[src/rtl/lift_ctrl_nfloor.sv]
// lift_ctrl_nfloor
//   N-floor lift controller. It latches call requests into a pending vector
//   and serves them in SCAN order: it keeps its direction while calls lie
//   ahead and reverses otherwise. Floor-to-floor travel time and door dwell
//   time are counted internally. The controller also supports a door
//   obstruction hold and an emergency stop.
//
// Ports
//   clk           rising-edge clock
//   rst           asynchronous, active-high reset
//   call_req      per-floor call request (level or pulse)
//   door_obstruct keep door open, reloads dwell timer
//   estop         emergency stop (level)
//   cur_floor     current floor index
//   dir_up        1 = up / last moved up, 0 = down
//   moving        car travelling between floors
//   door_open     door open command
//   arrive        one-cycle pulse when cur_floor changes
//   halted        high while emergency-stopped
//   call_pending  latched, unserved calls
//
// state  | meaning
// IDLE   | parked, doors closed, waiting for a call
// MOVE   | travelling one floor at a time in dir_up direction
// DOOR   | doors open at cur_floor, dwell timer running
// HALT   | emergency stop, everything frozen
module lift_ctrl_nfloor #(
  parameter int NUM_FLOORS = 4,
  parameter int MOVE_TICKS = 8,
  parameter int DOOR_TICKS = 16,
  localparam int FW   = ($clog2(NUM_FLOORS) > 1) ? $clog2(NUM_FLOORS) : 1,
  localparam int MAXT = (MOVE_TICKS > DOOR_TICKS) ? MOVE_TICKS : DOOR_TICKS,
  localparam int TW   = $clog2(MAXT + 1)
) (
  input  logic                  clk,
  input  logic                  rst,
  input  logic [NUM_FLOORS-1:0] call_req,
  input  logic                  door_obstruct,
  input  logic                  estop,
  output logic [FW-1:0]         cur_floor,
  output logic                  dir_up,
  output logic                  moving,
  output logic                  door_open,
  output logic                  arrive,
  output logic                  halted,
  output logic [NUM_FLOORS-1:0] call_pending
);

  typedef enum logic [1:0] {S_IDLE, S_MOVE, S_DOOR, S_HALT} state_t;

  localparam logic [TW-1:0] MOVE_LOAD = TW'(MOVE_TICKS - 1);
  localparam logic [TW-1:0] DOOR_LOAD = TW'(DOOR_TICKS - 1);
  localparam logic [FW-1:0] TOP       = FW'(NUM_FLOORS - 1);

  state_t                state;
  logic [TW-1:0]         timer;
  logic                  above, below, ahead, behind;
  logic [FW-1:0]         next_floor;
  logic [NUM_FLOORS-1:0] cur_mask, next_mask;
  logic                  req_here;

  always_comb begin
    above = 1'b0;
    below = 1'b0;
    for (int i = 0; i < NUM_FLOORS; i++) begin
      if (i > int'(cur_floor)) above = above | call_pending[i];
      if (i < int'(cur_floor)) below = below | call_pending[i];
    end
    ahead  = dir_up ? above : below;
    behind = dir_up ? below : above;

    // Saturate at the end floors so the car can never wrap.
    next_floor = cur_floor;
    if (dir_up && cur_floor != TOP)
      next_floor = cur_floor + FW'(1);
    else if (!dir_up && cur_floor != '0)
      next_floor = cur_floor - FW'(1);

    cur_mask             = '0;
    cur_mask[cur_floor]  = 1'b1;
    next_mask            = '0;
    next_mask[next_floor] = 1'b1;
    req_here             = call_req[cur_floor];
  end

  always_ff @(posedge clk or posedge rst) begin
    if (rst) begin
      state        <= S_IDLE;
      timer        <= '0;
      cur_floor    <= '0;
      dir_up       <= 1'b1;
      moving       <= 1'b0;
      door_open    <= 1'b0;
      arrive       <= 1'b0;
      halted       <= 1'b0;
      call_pending <= '0;
    end else begin
      arrive <= 1'b0;
      if (state != S_HALT && estop) begin
        // Door state is held; any partial move is abandoned.
        state        <= S_HALT;
        moving       <= 1'b0;
        halted       <= 1'b1;
        call_pending <= call_pending | call_req;
      end else begin
        case (state)
          S_HALT: begin
            if (!estop) begin
              state     <= S_IDLE;
              halted    <= 1'b0;
              door_open <= 1'b0;
              timer     <= '0;
            end
          end

          S_IDLE: begin
            if (req_here || call_pending[cur_floor]) begin
              state        <= S_DOOR;
              door_open    <= 1'b1;
              timer        <= DOOR_LOAD;
              call_pending <= (call_pending | call_req) & ~cur_mask;
            end else begin
              call_pending <= call_pending | call_req;
              if (ahead || behind) begin
                state  <= S_MOVE;
                moving <= 1'b1;
                timer  <= MOVE_LOAD;
                if (!ahead) dir_up <= ~dir_up;
              end
            end
          end

          S_MOVE: begin
            if (timer == '0) begin
              cur_floor <= next_floor;
              arrive    <= (next_floor != cur_floor);
              if (call_pending[next_floor]) begin
                state        <= S_DOOR;
                moving       <= 1'b0;
                door_open    <= 1'b1;
                timer        <= DOOR_LOAD;
                // Clear beats a simultaneous new request for the same floor.
                call_pending <= (call_pending | call_req) & ~next_mask;
              end else begin
                timer        <= MOVE_LOAD;
                call_pending <= call_pending | call_req;
              end
            end else begin
              timer        <= timer - TW'(1);
              call_pending <= call_pending | call_req;
            end
          end

          S_DOOR: begin
            // A request at this floor is served by keeping the door open.
            call_pending <= call_pending | (call_req & ~cur_mask);
            if (door_obstruct || req_here) begin
              timer <= DOOR_LOAD;
            end else if (timer != '0) begin
              timer <= timer - TW'(1);
            end else begin
              door_open <= 1'b0;
              if (ahead || behind) begin
                state  <= S_MOVE;
                moving <= 1'b1;
                timer  <= MOVE_LOAD;
                if (!ahead) dir_up <= ~dir_up;
              end else begin
                state <= S_IDLE;
              end
            end
          end

          default: state <= S_IDLE;
        endcase
      end
    end
  end

  assert property (@(posedge clk) disable iff (rst) !(moving && door_open));

endmodule

[config.mk]
export PLATFORM = asap7
export DESIGN_NAME = lift_ctrl_nfloor
export DESIGN_NICKNAME = d
export VERILOG_FILES = /design/src/rtl/lift_ctrl_nfloor.sv
export SDC_FILE = /design/constraint.sdc
export NUM_CORES = 1
export LEC_CHECK = 0
export BUFFER_PORTS_ARGS = -buffer_cell BUFx2_ASAP7_75t_R
export CELL_PAD_IN_SITES_DETAIL_PLACEMENT = 0
export CELL_PAD_IN_SITES_GLOBAL_PLACEMENT = 1
export CORE_MARGIN = 0.5
export CORE_UTILIZATION = 47
export CORNER = BC
export CTS_CLUSTER_SIZE = 25
export DETAILED_ROUTE_END_ITERATION = 12
export PLACE_DENSITY_LB_ADDON = 0.1
export SYNTH_ARGS = -nofsm -noshare
export SYNTH_HDL_FRONTEND = slang
export SYNTH_SLANG_ARGS = --single-unit
[constraint.sdc]
# times in ps, capacitances in fF
create_clock -name clk -period 260 [get_ports clk]
set_input_delay 52 -clock clk [delete_from_list [all_inputs] [get_ports clk]]
set_output_delay 52 -clock clk [all_outputs]
set_load 0.5 [all_outputs]
==> out/qor.csv, run 1 <==
stage;metric;value;unit
logic_synthesis;ys_ff_latch;18;
clock_network;cts_buffer_depth;2;
floorplanning;num_rows;26;
clock_network;clk_latency;34;ps
cells_and_area;fillCellCount;302;
cells_and_area;final_cell_mix;INVx1, BUFx2, AO21x1;
logic_synthesis;syn-cell-area;24.6;µm²
job;maxCapViolations;0;
clock_network;cts_root_buf;BUFx2;
cells_and_area;nets;244;
logic_synthesis;avgSynthCellArea;0.124;µm²
floorplanning;fp.dieW;8.24;µm
logic_synthesis;synth_top_cell_area_share;0.277;
logic_synthesis;ys_warn_count;1;
detailed_routing;drt_iter0_markers;21;
floorplanning;num_io_pins;19;
sta;finalCritPeriodShare;0.909;
logic_synthesis;synth_cells;198;
detailed_routing;drtAntennaViolNets;0;
cells_and_area;multiInputGateArea;15.3;µm²
global_route;track_usage;0.102;
logic_synthesis;seq_area_frac_synth;0.277;
cells_and_area;area_growth;15.1;%
logic_synthesis;synth_cell_types;43;
cells_and_area;drive_gt1_frac;0.379;
global_route;grt_max_degree;21;
clock_network;cts.sinks;18;
clock_network;numCtsBuffers;3;
global_route;gr-usage-m3;0.224;
worst_setup_path;crit_type;reg2reg;
global_route;gr-total-overflow;0;
cells_and_area;register_area;6.82;µm²
global_route;gr-usage-m2;0.228;
logic_synthesis;ys_top_cells_by_area;DFFASRHQNx1, AO21x1, NAND2x1;
clock_network;postCtsSetupBuffers;0;
placed_design;routabilityCongestion;0.515;
floorplanning;chipHeight;8.24;µm
logic_synthesis;synthFlopType;DFFASRHQNx1;
clock_network;htreeDepth;1;
clock_network;postCtsHoldBufs;0;
detailed_routing;firstDrtPassIters;3;
detailed_routing;post_drt_wl_per_cell;1.85;µm
sta;slew_viol_final;0;
clock_network;cts_tree;built;
placed_design;numPortBuffers;18;
floorplanning;coreArea;50.4;µm²
detailed_routing;vias;1963;
cells_and_area;final_common_cell;INVx1;
sta;final_hold_viol_count;0;
floorplanning;dieArea;67.9;µm²
floorplanning;start_util;0.488;
logic_synthesis;async_flop_share;1.00;
power;vdd_drop_max;4.33;mV
worst_setup_path;endpoint_kind;flip-flop;
cells_and_area;diodes;0;
global_route;grt_pass1_wl;864;µm
clock_network;cts_resized;0;
clock_network;clk_pin_slew;25;ps
global_route;use_m4;0.0142;
sta;min_period;236;ps
global_route;grt_pass1_vias;1846;
power;power.leakage;0.0166;µW
sta;finClkSkew;2.75;ps
sta;final-setup-viol-count;0;
outcome;outcome;completed;
sta;finalSetupTns;0;ps
detailed_routing;routed_wl;530;µm
power;p_per_area;30100;nW/µm²
worst_setup_path;crit_required;282;ps
detailed_routing;via_per_inst;6.84;
sta;timing.hold.ws;30.1;ps
worst_setup_path;critical_path.max_fanout;7;
worst_hold_path;min-delay-path-class;in2reg;
placed_design;hpwl;418;µm
detailed_routing;drc;0;
worst_setup_path;worstPathArrival;258;ps
sta;tightest_slew;81.5;ps
logic_synthesis;yosys.area.top_type;DFFASRHQNx1;
sta;slew_headroom;0.745;
sta;rsz0062_at_grt;no;
worst_setup_path;worst_setup_path_start_kind;flip-flop;
global_route;grt.busiest_layer;M2;
sta;clock.fmax;4.23;GHz
==> per-layer routing <==
| layer | part of all wire | vias to the layer above | wire (µm) |
|---|---|---|---|
| M1 | - | 754 | - |
| M2 | 0.39 | 1118 | 205 |
| M3 | 0.54 | 77 | 286 |
| M4 | 0.053 | 14 | 28 |
| M5 | 0.019 | 0 | 10 |
| M6 | 0 | 0 | 0 |
| M7 | 0 | - | 0 |
==> cell usage after synthesis (2+ instances only) <==
cell	number
BUFx3	2
INVx2	2
BUFx4f	2
OAI21x1	4
XOR2x2	2
XNOR2x2	2
OR2x2	6
AOI21x1	7
OA21x2	12
AO32x1	5
OR4x1	2
OR3x2	3
INVx1	23
DFFASRHQNx1	18
AND2x2	8
NAND2x1	14
OR3x1	5
OA211x2	8
NOR2x1	5
AND3x1	12
AO221x1	3
MAJx2	2
BUFx2	7
AO22x1	3
AOI221x1	3
NAND3x1	2
BUFx6f	2
AO21x1	19
==> state kept, by name (all words and copies together), names as in the netlist <==
name and cells:
halted 1, call_pending 4, state 2, timer 5, moving 1, door_open 1, dir_up 1, cur_floor 2
arrive 1
==> kinds of logic (layout without fill, tap and decap cells) <==
| family | Yosys count | in the layout | share of synthesized area |
|---|---|---|---|
| other | 1 | 18 | 0.00178 |
| DFF | 18 | 18 | 0.277 |
| buffers and inverters | 39 | 59 | 0.0983 |
| xor gates and xnor gates | 4 | 4 | 0.0261 |
| adders and majority gates | 2 | 2 | 0.0107 |
| AOI/OAI and AO/OA | 69 | 69 | 0.323 |
| and+or+nand+nor | 65 | 65 | 0.263 |
==> critical path, cell delays in order, from the launching register on <==
cell and delay, ps:
DFFASRHQNx1 64, NAND2x2 11, OR4x2 42, OR3x1 26, OA21x2 22, AO21x2 23
OA211x2 25, AOI21x1 9
==> final cells by class <==
cell class | count | share of cell area
repair buffers | 29 | 0.0802
well taps | 52 | 0.0535
tie cells | 18 | 0.0278
clock buffers | 4 | 0.0139
inverters | 26 | 0.0427
multi-input cells | 140 | 0.541
flip-flops and latches | 18 | 0.241
==> final timing paths <==
path	end	depth (start not counted)	start	slack, ps
worst max-delay path	state[1]$_DFFE_PP0P_	7	timer[1]$_DFFE_PP0P_	24
worst min-delay path	call_pending[3]$_DFFE_PP0P_	3	call_req[3]	30
worst max register to register	state[1]$_DFFE_PP0P_	7	timer[1]$_DFFE_PP0P_	24
worst min register to register	timer[4]$_DFFE_PP0P_	2	timer[4]$_DFFE_PP0P_	50
max in group asynchronous	arrive$_DFF_PP0_	3	rst	180
min in group asynchronous	halted$_DFFE_PP0P_	2	rst	30
==> where the power goes <==
part,internal [µW],switching [µW]
clock network,33.0,35.7
registers,159,53.9
logic,280,290
==> through the flow <==
step / total power (µW) / setup slack [ps] / area [µm²] / util / cells
after global routing: 883 / 17.0 / 28.3 / 0.562 / 287
after detailed placement: 785 / 27.7 / 27.9 / 0.554 / 283
final: 853 / 23.8 / 28.3 / 0.562 / 287
after CTS: 853 / 24.8 / 28.3 / 0.562 / 287
after global placement: 781 / 29.1 / 27.9 / 0.554 / 283
after floorplan: 710 / 40.0 / 25.4 / - / 215
(Power assumes the default switching activity.)
==> run 2: changes to the inputs <==
- BUFFER_PORTS_ARGS: -buffer_cell BUFx2_ASAP7_75t_R -> not set
- CORE_ASPECT_RATIO: not set -> 0.7
- CORE_UTILIZATION: 47 -> 50
- DONT_BUFFER_PORTS: not set -> 1
- GPL_TIMING_DRIVEN: not set -> 0
==> run 2 against run 1 <==
Net effect:
- maximum frequency increased by 0.86%
- global-route usage down 0.074 points
- largest cell class unchanged
- highest routed layer unchanged
- worst setup slack better by 2.0 ps
- register-to-register slack gained 2 ps
==> out/qor.csv, run 2 (synthesis results as in run 1) <==
stage;metric;value;unit;change
detailed_routing;drc;0;;unchanged
cells_and_area;largestRegisters;timer: 5 flops, call_pending: 4 flops;;unchanged
power;p_per_area;30900;nW/µm²;was 30100 nW/µm²
worst_setup_path;r2r-end;state[1]$_DFFE_PP0P_;;unchanged
clock_network;postCtsSetupBuffers;0;;unchanged
clock_network;numCtsBuffers;3;;unchanged
worst_setup_path;critical_path.max_fanout;7;;unchanged
clock_network;cts_root_buf;BUFx2;;unchanged
floorplanning;dieArea;64.5;µm²;was 67.9 µm²
placed_design;routabilityCongestion;0.541;;was 0.515
placed_design;hpwl;401;µm;was 418 µm
worst_setup_path;worst_setup_path_start_kind;flip-flop;;unchanged
detailed_routing;drt-m2-wl;224;µm;was 205 µm
worst_setup_path;path_cells;NAND2x2 > OR4x2 > OR3x1 > OA21x2 > AO21x2 > OA211x2 > AOI21x1;;unchanged
cells_and_area;area_growth;9.59;%;was 15.1%
cells_and_area;largest_reg_flops;5;;unchanged
detailed_routing;dr.max_layer_used;M5;;unchanged
clock_network;cts.sinks;18;;unchanged
clock_network;cts_resized;0;;unchanged
detailed_routing;post_drt_wl_per_cell;2.01;µm;was 1.85 µm
sta;slew_viol_final;0;;unchanged
global_route;grt_max_degree;19;;was 21
worst_hold_path;hold_path_end;call_pending[3]$_DFFE_PP0P_;;unchanged
floorplanning;num_io_pins;19;;unchanged
sta;finalCritPeriodShare;0.901;;was 0.909
detailed_routing;wl_m4;56;µm;was 28 µm
detailed_routing;drtAntennaViolNets;0;;unchanged
sta;final_hold_viol_count;0;;unchanged
detailed_routing;firstDrtPassIters;3;;unchanged
floorplanning;num_rows;21;;was 26
power;power.leakage;0.0158;µW;was 0.0166 µW
global_route;track_usage;0.101;;was 0.102
worst_setup_path;endpoint_kind;flip-flop;;unchanged
worst_setup_path;reg2reg_slack;26;ps;was 24 ps
worst_setup_path;crit_required;283;ps;was 282 ps
worst_hold_path;hold-path-cell-count;2;;was 3
clock_network;clk_latency;35;ps;was 34 ps
sta;clock.fmax;4.27;GHz;was 4.23 GHz
clock_network;cts_tree;built;;unchanged
worst_setup_path;timing.rr.start;timer[1]$_DFFE_PP0P_;;unchanged
worst_hold_path;min-delay-path-class;in2reg;;unchanged
floorplanning;chipHeight;6.87;µm;was 8.24 µm
cells_and_area;final_common_cell;INVx1;;unchanged
global_route;gr-total-overflow;0;;unchanged
clock_network;htreeDepth;1;;unchanged
detailed_routing;vias;1958;;was 1963
job;maxCapViolations;0;;unchanged
cells_and_area;diodes;0;;unchanged
worst_setup_path;reg2reg_depth;7;;unchanged
worst_setup_path;crit_slowest_cell;DFFASRHQNx1;;unchanged
global_route;grt_pass1_vias;1678;;was 1846
sta;final-setup-viol-count;0;;unchanged
clock_network;postCtsHoldBufs;0;;unchanged
cells_and_area;final_cell_mix;INVx1, AO21x1, DFFASRHQNx1, TIEHIx1, NAND2x1;;was INVx1, BUFx2, AO21x1
worst_setup_path;slowest_delay;64;ps;about the same
cells_and_area;final_core_util;0.572;;was 0.562
cells_and_area;fillCellCount;259;;was 302
detailed_routing;drt_iter0_markers;82;;was 21
sta;tightest_slew;119;ps;was 81.5 ps
worst_setup_path;crit_type;reg2reg;;unchanged
sta;slew_headroom;0.629;;was 0.745
cells_and_area;largest_register;timer;;unchanged
outcome;outcome;completed;;unchanged
sta;min_period;234;ps;was 236 ps
sta;finalSetupTns;0;ps;unchanged
floorplanning;coreArea;47.2;µm²;was 50.4 µm²
detailed_routing;via_per_inst;7.50;;was 6.84
worst_hold_path;min_from;call_req[3];;unchanged
power;vdd_drop_max;6.90;mV;was 4.33 mV
floorplanning;fp.dieW;9.39;µm;was 8.24 µm
detailed_routing;wl_m3;235;µm;was 286 µm
global_route;grt_pass1_wl;826;µm;was 864 µm
clock_network;cts_buffer_depth;2;;unchanged
detailed_routing;routed_wl;525;µm;was 530 µm
placed_design;numPortBuffers;0;;was 18
clock_network;clk_pin_slew;25;ps;about the same
cells_and_area;drive_gt1_frac;0.333;;was 0.379
worst_setup_path;worstPathArrival;257;ps;was 258 ps
sta;rsz0062_at_grt;no;;unchanged
sta;finClkSkew;3.23;ps;was 2.75 ps
cells_and_area;nets;228;;was 244
floorplanning;start_util;0.522;;was 0.488
[run 2: worst max path at each step]
stage	slack, ps	startpoint	depth (start not counted)	endpoint
finish	26	timer[1]$_DFFE_PP0P_	7	state[1]$_DFFE_PP0P_
global route	20	timer[1]$_DFFE_PP0P_	7	state[1]$_DFFE_PP0P_
CTS	26	timer[1]$_DFFE_PP0P_	7	state[1]$_DFFE_PP0P_
detailed placement	30	timer[1]$_DFFE_PP0P_	7	state[1]$_DFFE_PP0P_
global placement	31	timer[1]$_DFFE_PP0P_	7	state[1]$_DFFE_PP0P_
floorplan	40	timer[1]$_DFFE_PP0P_	7	state[1]$_DFFE_PP0P_
[run 2: cell type report]
class	instances	area, µm²	area share
sequential	18	6.82	0.253
tap	42	1.22	0.0454
multi-input combinational	140	15.3	0.568
tie	18	0.787	0.0292
buffer	13	1.21	0.0448
inverter	26	1.21	0.0448
clock buffer	4	0.394	0.0146
[run 2: power by group]
part           switching [µW]  internal (µW)
Sequential               33.6            159
Combinational             306            267
Clock                    34.9           32.9
[run 2: routing by layer]
metal | vias up | GRT usage
M4 | 13 | 0.0280
M5 | 0 | 0.0126
M2 | 1084 | 0.277
M6 | 0 | 0
M7 | - | 0
M1 | 722 | -
M3 | 139 | 0.179
[run 2: critical path, delay by kind of cell, from the launching register on]
family | cells | cell delay (ps)
compound gates | 4 | 79
simple gates | 3 | 78
flops | 1 | 64
[run 2: metrics by stage]
step	std cells	area, µm²	total power (µW)	setup WS (ps)	hold WS [ps]
3_5_place_dp	257	26.6	765	29.7	47.7
5_1_grt	261	27.0	863	19.9	16.9
3_3_place_gp	257	26.6	761	31.0	47.0
6_report	261	27.0	834	25.8	17.3
4_1_cts	261	27.0	833	25.6	17.2
2_1_floorplan	215	25.4	710	40.0	45.8
==> run 3: changes to the inputs <==
- BUFFER_PORTS_ARGS: not set -> -buffer_cell BUFx2_ASAP7_75t_R
- CORE_UTILIZATION: 50 -> 47
- DONT_BUFFER_PORTS: 1 -> not set
- REMOVE_ABC_BUFFERS: not set -> 1
==> run 3 against run 2 <==
Net effect:
- final area grew 3.1%
- utilization shrank 2.7 points
- critical path type unchanged
- clock power grew 3.1%
==> out/qor.csv, run 3 (synthesis results as in run 1) <==
stage;metric;value;unit;change
job;maxCapViolations;0;;unchanged
global_route;gr-total-overflow;0;;unchanged
detailed_routing;firstDrtPassIters;3;;unchanged
clock_network;htreeDepth;1;;unchanged
cells_and_area;final_cell_count_no_fill;274;;was 261
floorplanning;coreArea;51.0;µm²;was 47.2 µm²
detailed_routing;post_drt_wl_per_cell;1.93;µm;was 2.01 µm
clock_network;cts.sinks;18;;unchanged
detailed_routing;drt-m2-wl;235;µm;was 224 µm
floorplanning;start_util;0.483;;was 0.522
worst_setup_path;endpoint_kind;flip-flop;;unchanged
power;finalPower;837;µW;was 834 µW
sta;slew_viol_final;0;;unchanged
sta;min_period;237;ps;was 234 ps
placed_design;placed_area;26.8;µm²;was 26.6 µm²
worst_setup_path;r2r-end;state[1]$_DFFE_PP0P_;;unchanged
floorplanning;num_io_pins;19;;unchanged
detailed_routing;drt_iter0_markers;65;;was 82
sta;final_hold_viol_count;0;;unchanged
worst_setup_path;slowest_delay;68;ps;was 64 ps
clock_network;cts_tree;built;;unchanged
worst_setup_path;crit_required;283;ps;about the same
placed_design;numPortBuffers;18;;was 0
detailed_routing;via_per_inst;7.08;;was 7.50
worst_setup_path;critical_path.max_fanout;7;;unchanged
detailed_routing;wl_m4;47;µm;was 56 µm
floorplanning;fp.dieW;9.65;µm;was 9.39 µm
worst_hold_path;min-delay-path-class;in2reg;;unchanged
worst_setup_path;critPathBufInv;0;;unchanged
worst_setup_path;reg2reg_depth;7;;unchanged
worst_setup_path;reg2reg_slack;23;ps;was 26 ps
power;swShare;0.452;;was 0.450
worst_setup_path;worstPathArrival;261;ps;was 257 ps
power;p_per_area;30100;nW/µm²;was 30900 nW/µm²
detailed_routing;routed_wl;529;µm;was 525 µm
sta;tightest_slew;117;ps;was 119 ps
sta;rsz0062_at_grt;no;;unchanged
power;internal_power;459;µW;about the same
clock_network;clk_latency;36;ps;was 35 ps
detailed_routing;dr.max_layer_used;M5;;unchanged
cells_and_area;final_common_cell;INVx1;;unchanged
cells_and_area;drive_gt1_frac;0.365;;was 0.333
cells_and_area;final_cell_area;27.8;µm²;was 27.0 µm²
cells_and_area;final_core_util;0.545;;was 0.572
worst_setup_path;timing.rr.start;timer[0]$_DFFE_PP0P_;;was timer[1]$_DFFE_PP0P_
clock_network;numCtsBuffers;3;;unchanged
global_route;grt_pass1_wl;840;µm;was 826 µm
detailed_routing;vias;1941;;was 1958
global_route;track_usage;0.101;;about the same
cells_and_area;fillCellCount;299;;was 259
power;pwr-share-seq;0.269;;was 0.231
cells_and_area;diodes;0;;unchanged
cells_and_area;nets;239;;was 228
detailed_routing;drtAntennaViolNets;0;;unchanged
power;vdd_drop_max;8.52;mV;was 6.90 mV
detailed_routing;drc;0;;unchanged
placed_design;place_inst;264;;was 257
placed_design;routabilityCongestion;0.526;;was 0.541
worst_setup_path;crit_family;compound AO/OA/AOI/OAI gates;;unchanged
cells_and_area;largestRegisters;timer: 5 flops, call_pending: 4 flops;;unchanged
clock_network;cts_buffer_depth;2;;unchanged
power;power.leakage;0.0165;µW;was 0.0158 µW
worst_setup_path;worst_setup_path_start_kind;flip-flop;;unchanged
sta;slew_headroom;0.635;;was 0.629
worst_hold_path;hold_path_end;call_pending[3]$_DFFE_PP0P_;;unchanged
floorplanning;dieArea;68.1;µm²;was 64.5 µm²
cells_and_area;largest_register;timer;;unchanged
cells_and_area;largest_reg_flops;5;;unchanged
global_route;grt_pass1_vias;1694;;was 1678
outcome;outcome;completed;;unchanged
clock_network;cts_resized;0;;unchanged
worst_setup_path;crit_slowest_cell;DFFASRHQNx1;;unchanged
sta;finClkSkew;4.15;ps;was 3.23 ps
power;power_frac_clock;0.084;;was 0.081
placed_design;hpwl;380;µm;was 401 µm
sta;final-setup-viol-count;0;;unchanged
sta;finalCritPeriodShare;0.912;;was 0.901
worst_hold_path;hold-path-cell-count;3;;was 2
floorplanning;num_rows;22;;was 21
power;p_sw;378;µW;was 375 µW
worst_setup_path;path_cells;NAND2x2 > OR4x2 > OR3x1 > OA21x2 > AO21x2 > OA211x2 > AOI21x1;;unchanged
worst_setup_path;crit_type;reg2reg;;unchanged
detailed_routing;wl_m3;240;µm;was 235 µm
sta;clock.fmax;4.22;GHz;was 4.27 GHz
floorplanning;chipHeight;7.06;µm;was 6.87 µm
worst_hold_path;min_from;call_req[3];;unchanged
global_route;grt_max_degree;19;;unchanged
clock_network;cts_root_buf;BUFx2;;unchanged
clock_network;clk_pin_slew;24;ps;was 25 ps
cells_and_area;area_growth;13.0;%;was 9.59%
cells_and_area;final_cell_mix;INVx1, BUFx2, AO21x1;;was INVx1, AO21x1, DFFASRHQNx1, TIEHIx1, NAND2x1
power;combPwrFrac;0.647;;was 0.687
run 3: cell types whose count changed in the layout (fill, tap and decap cells not counted):
cell,change
BUFx4f,-1
BUFx2,+11
BUFx3,+1
run 3: area by class of cell:
type / instances / area, µm² / area share
Multi-Input combinational cell: 140 / 15.3 / 0.551
Tie cell: 18 / 0.787 / 0.0283
Tap cell: 44 / 1.28 / 0.0461
Clock buffer: 4 / 0.394 / 0.0142
Inverter: 26 / 1.21 / 0.0435
Sequential cell: 18 / 6.82 / 0.245
Timing Repair Buffer: 24 / 1.98 / 0.0713
run 3: timing repair:
item	CTS	global route
hold buffers	0	0
setup buffers	5	1
setup endpoints to repair	6	1
run 3: per-layer routing:
layer  global-route usage  vias up
M1                      -      744
M2                  0.281     1074
M3                  0.179      115
M4                 0.0217        8
M5                 0.0129        0
M6                      0        0
M7                      0        -
run 3: worst max-delay path by stage:
stage                            to  cells after the start  slack (ps)                     start
3_3_place_gp     dir_up$_DFFE_PP1P_                      7          -6  cur_floor[1]$_DFFE_PP0P_
4_1_cts        state[1]$_DFFE_PP0P_                      8           8  cur_floor[0]$_DFFE_PP0P_
5_1_grt        state[1]$_DFFE_PP0P_                      7          17      timer[0]$_DFFE_PP0P_
3_5_place_dp     dir_up$_DFFE_PP1P_                      7          -8  cur_floor[1]$_DFFE_PP0P_
6_report       state[1]$_DFFE_PP0P_                      7          23      timer[0]$_DFFE_PP0P_
2_1_floorplan  state[1]$_DFFE_PP0P_                      7          11  cur_floor[0]$_DFFE_PP0P_
run 3: worst reg2reg max path, stage by stage (launching register included):
cell and delay [ps]:
DFFASRHQNx1 68, NAND2x2 11, OR4x2 42, OR3x1 26, OA21x2 22, AO21x2 24
OA211x2 25, AOI21x1 9
run 3: power groups by stage:
stage          logic [µW]  clock network, µW  registers [µW]
6_report              542               70.0             225
2_1_floorplan         430                  0             241
3_3_place_gp          495                  0             254
3_5_place_dp          499                  0             254
4_1_cts               527               71.5             232
5_1_grt               564               74.2             228
run 3: metrics by stage:
stage	hold slack (ps)	setup WS, ps	TNS [ps]
6_report	33.2	22.9	0
5_1_grt	32.0	16.7	0
4_1_cts	32.7	7.51	0
3_5_place_dp	47.7	-8.24	-16.1
3_3_place_gp	47.3	-6.25	-10.3
2_1_floorplan	45.8	11.5	0
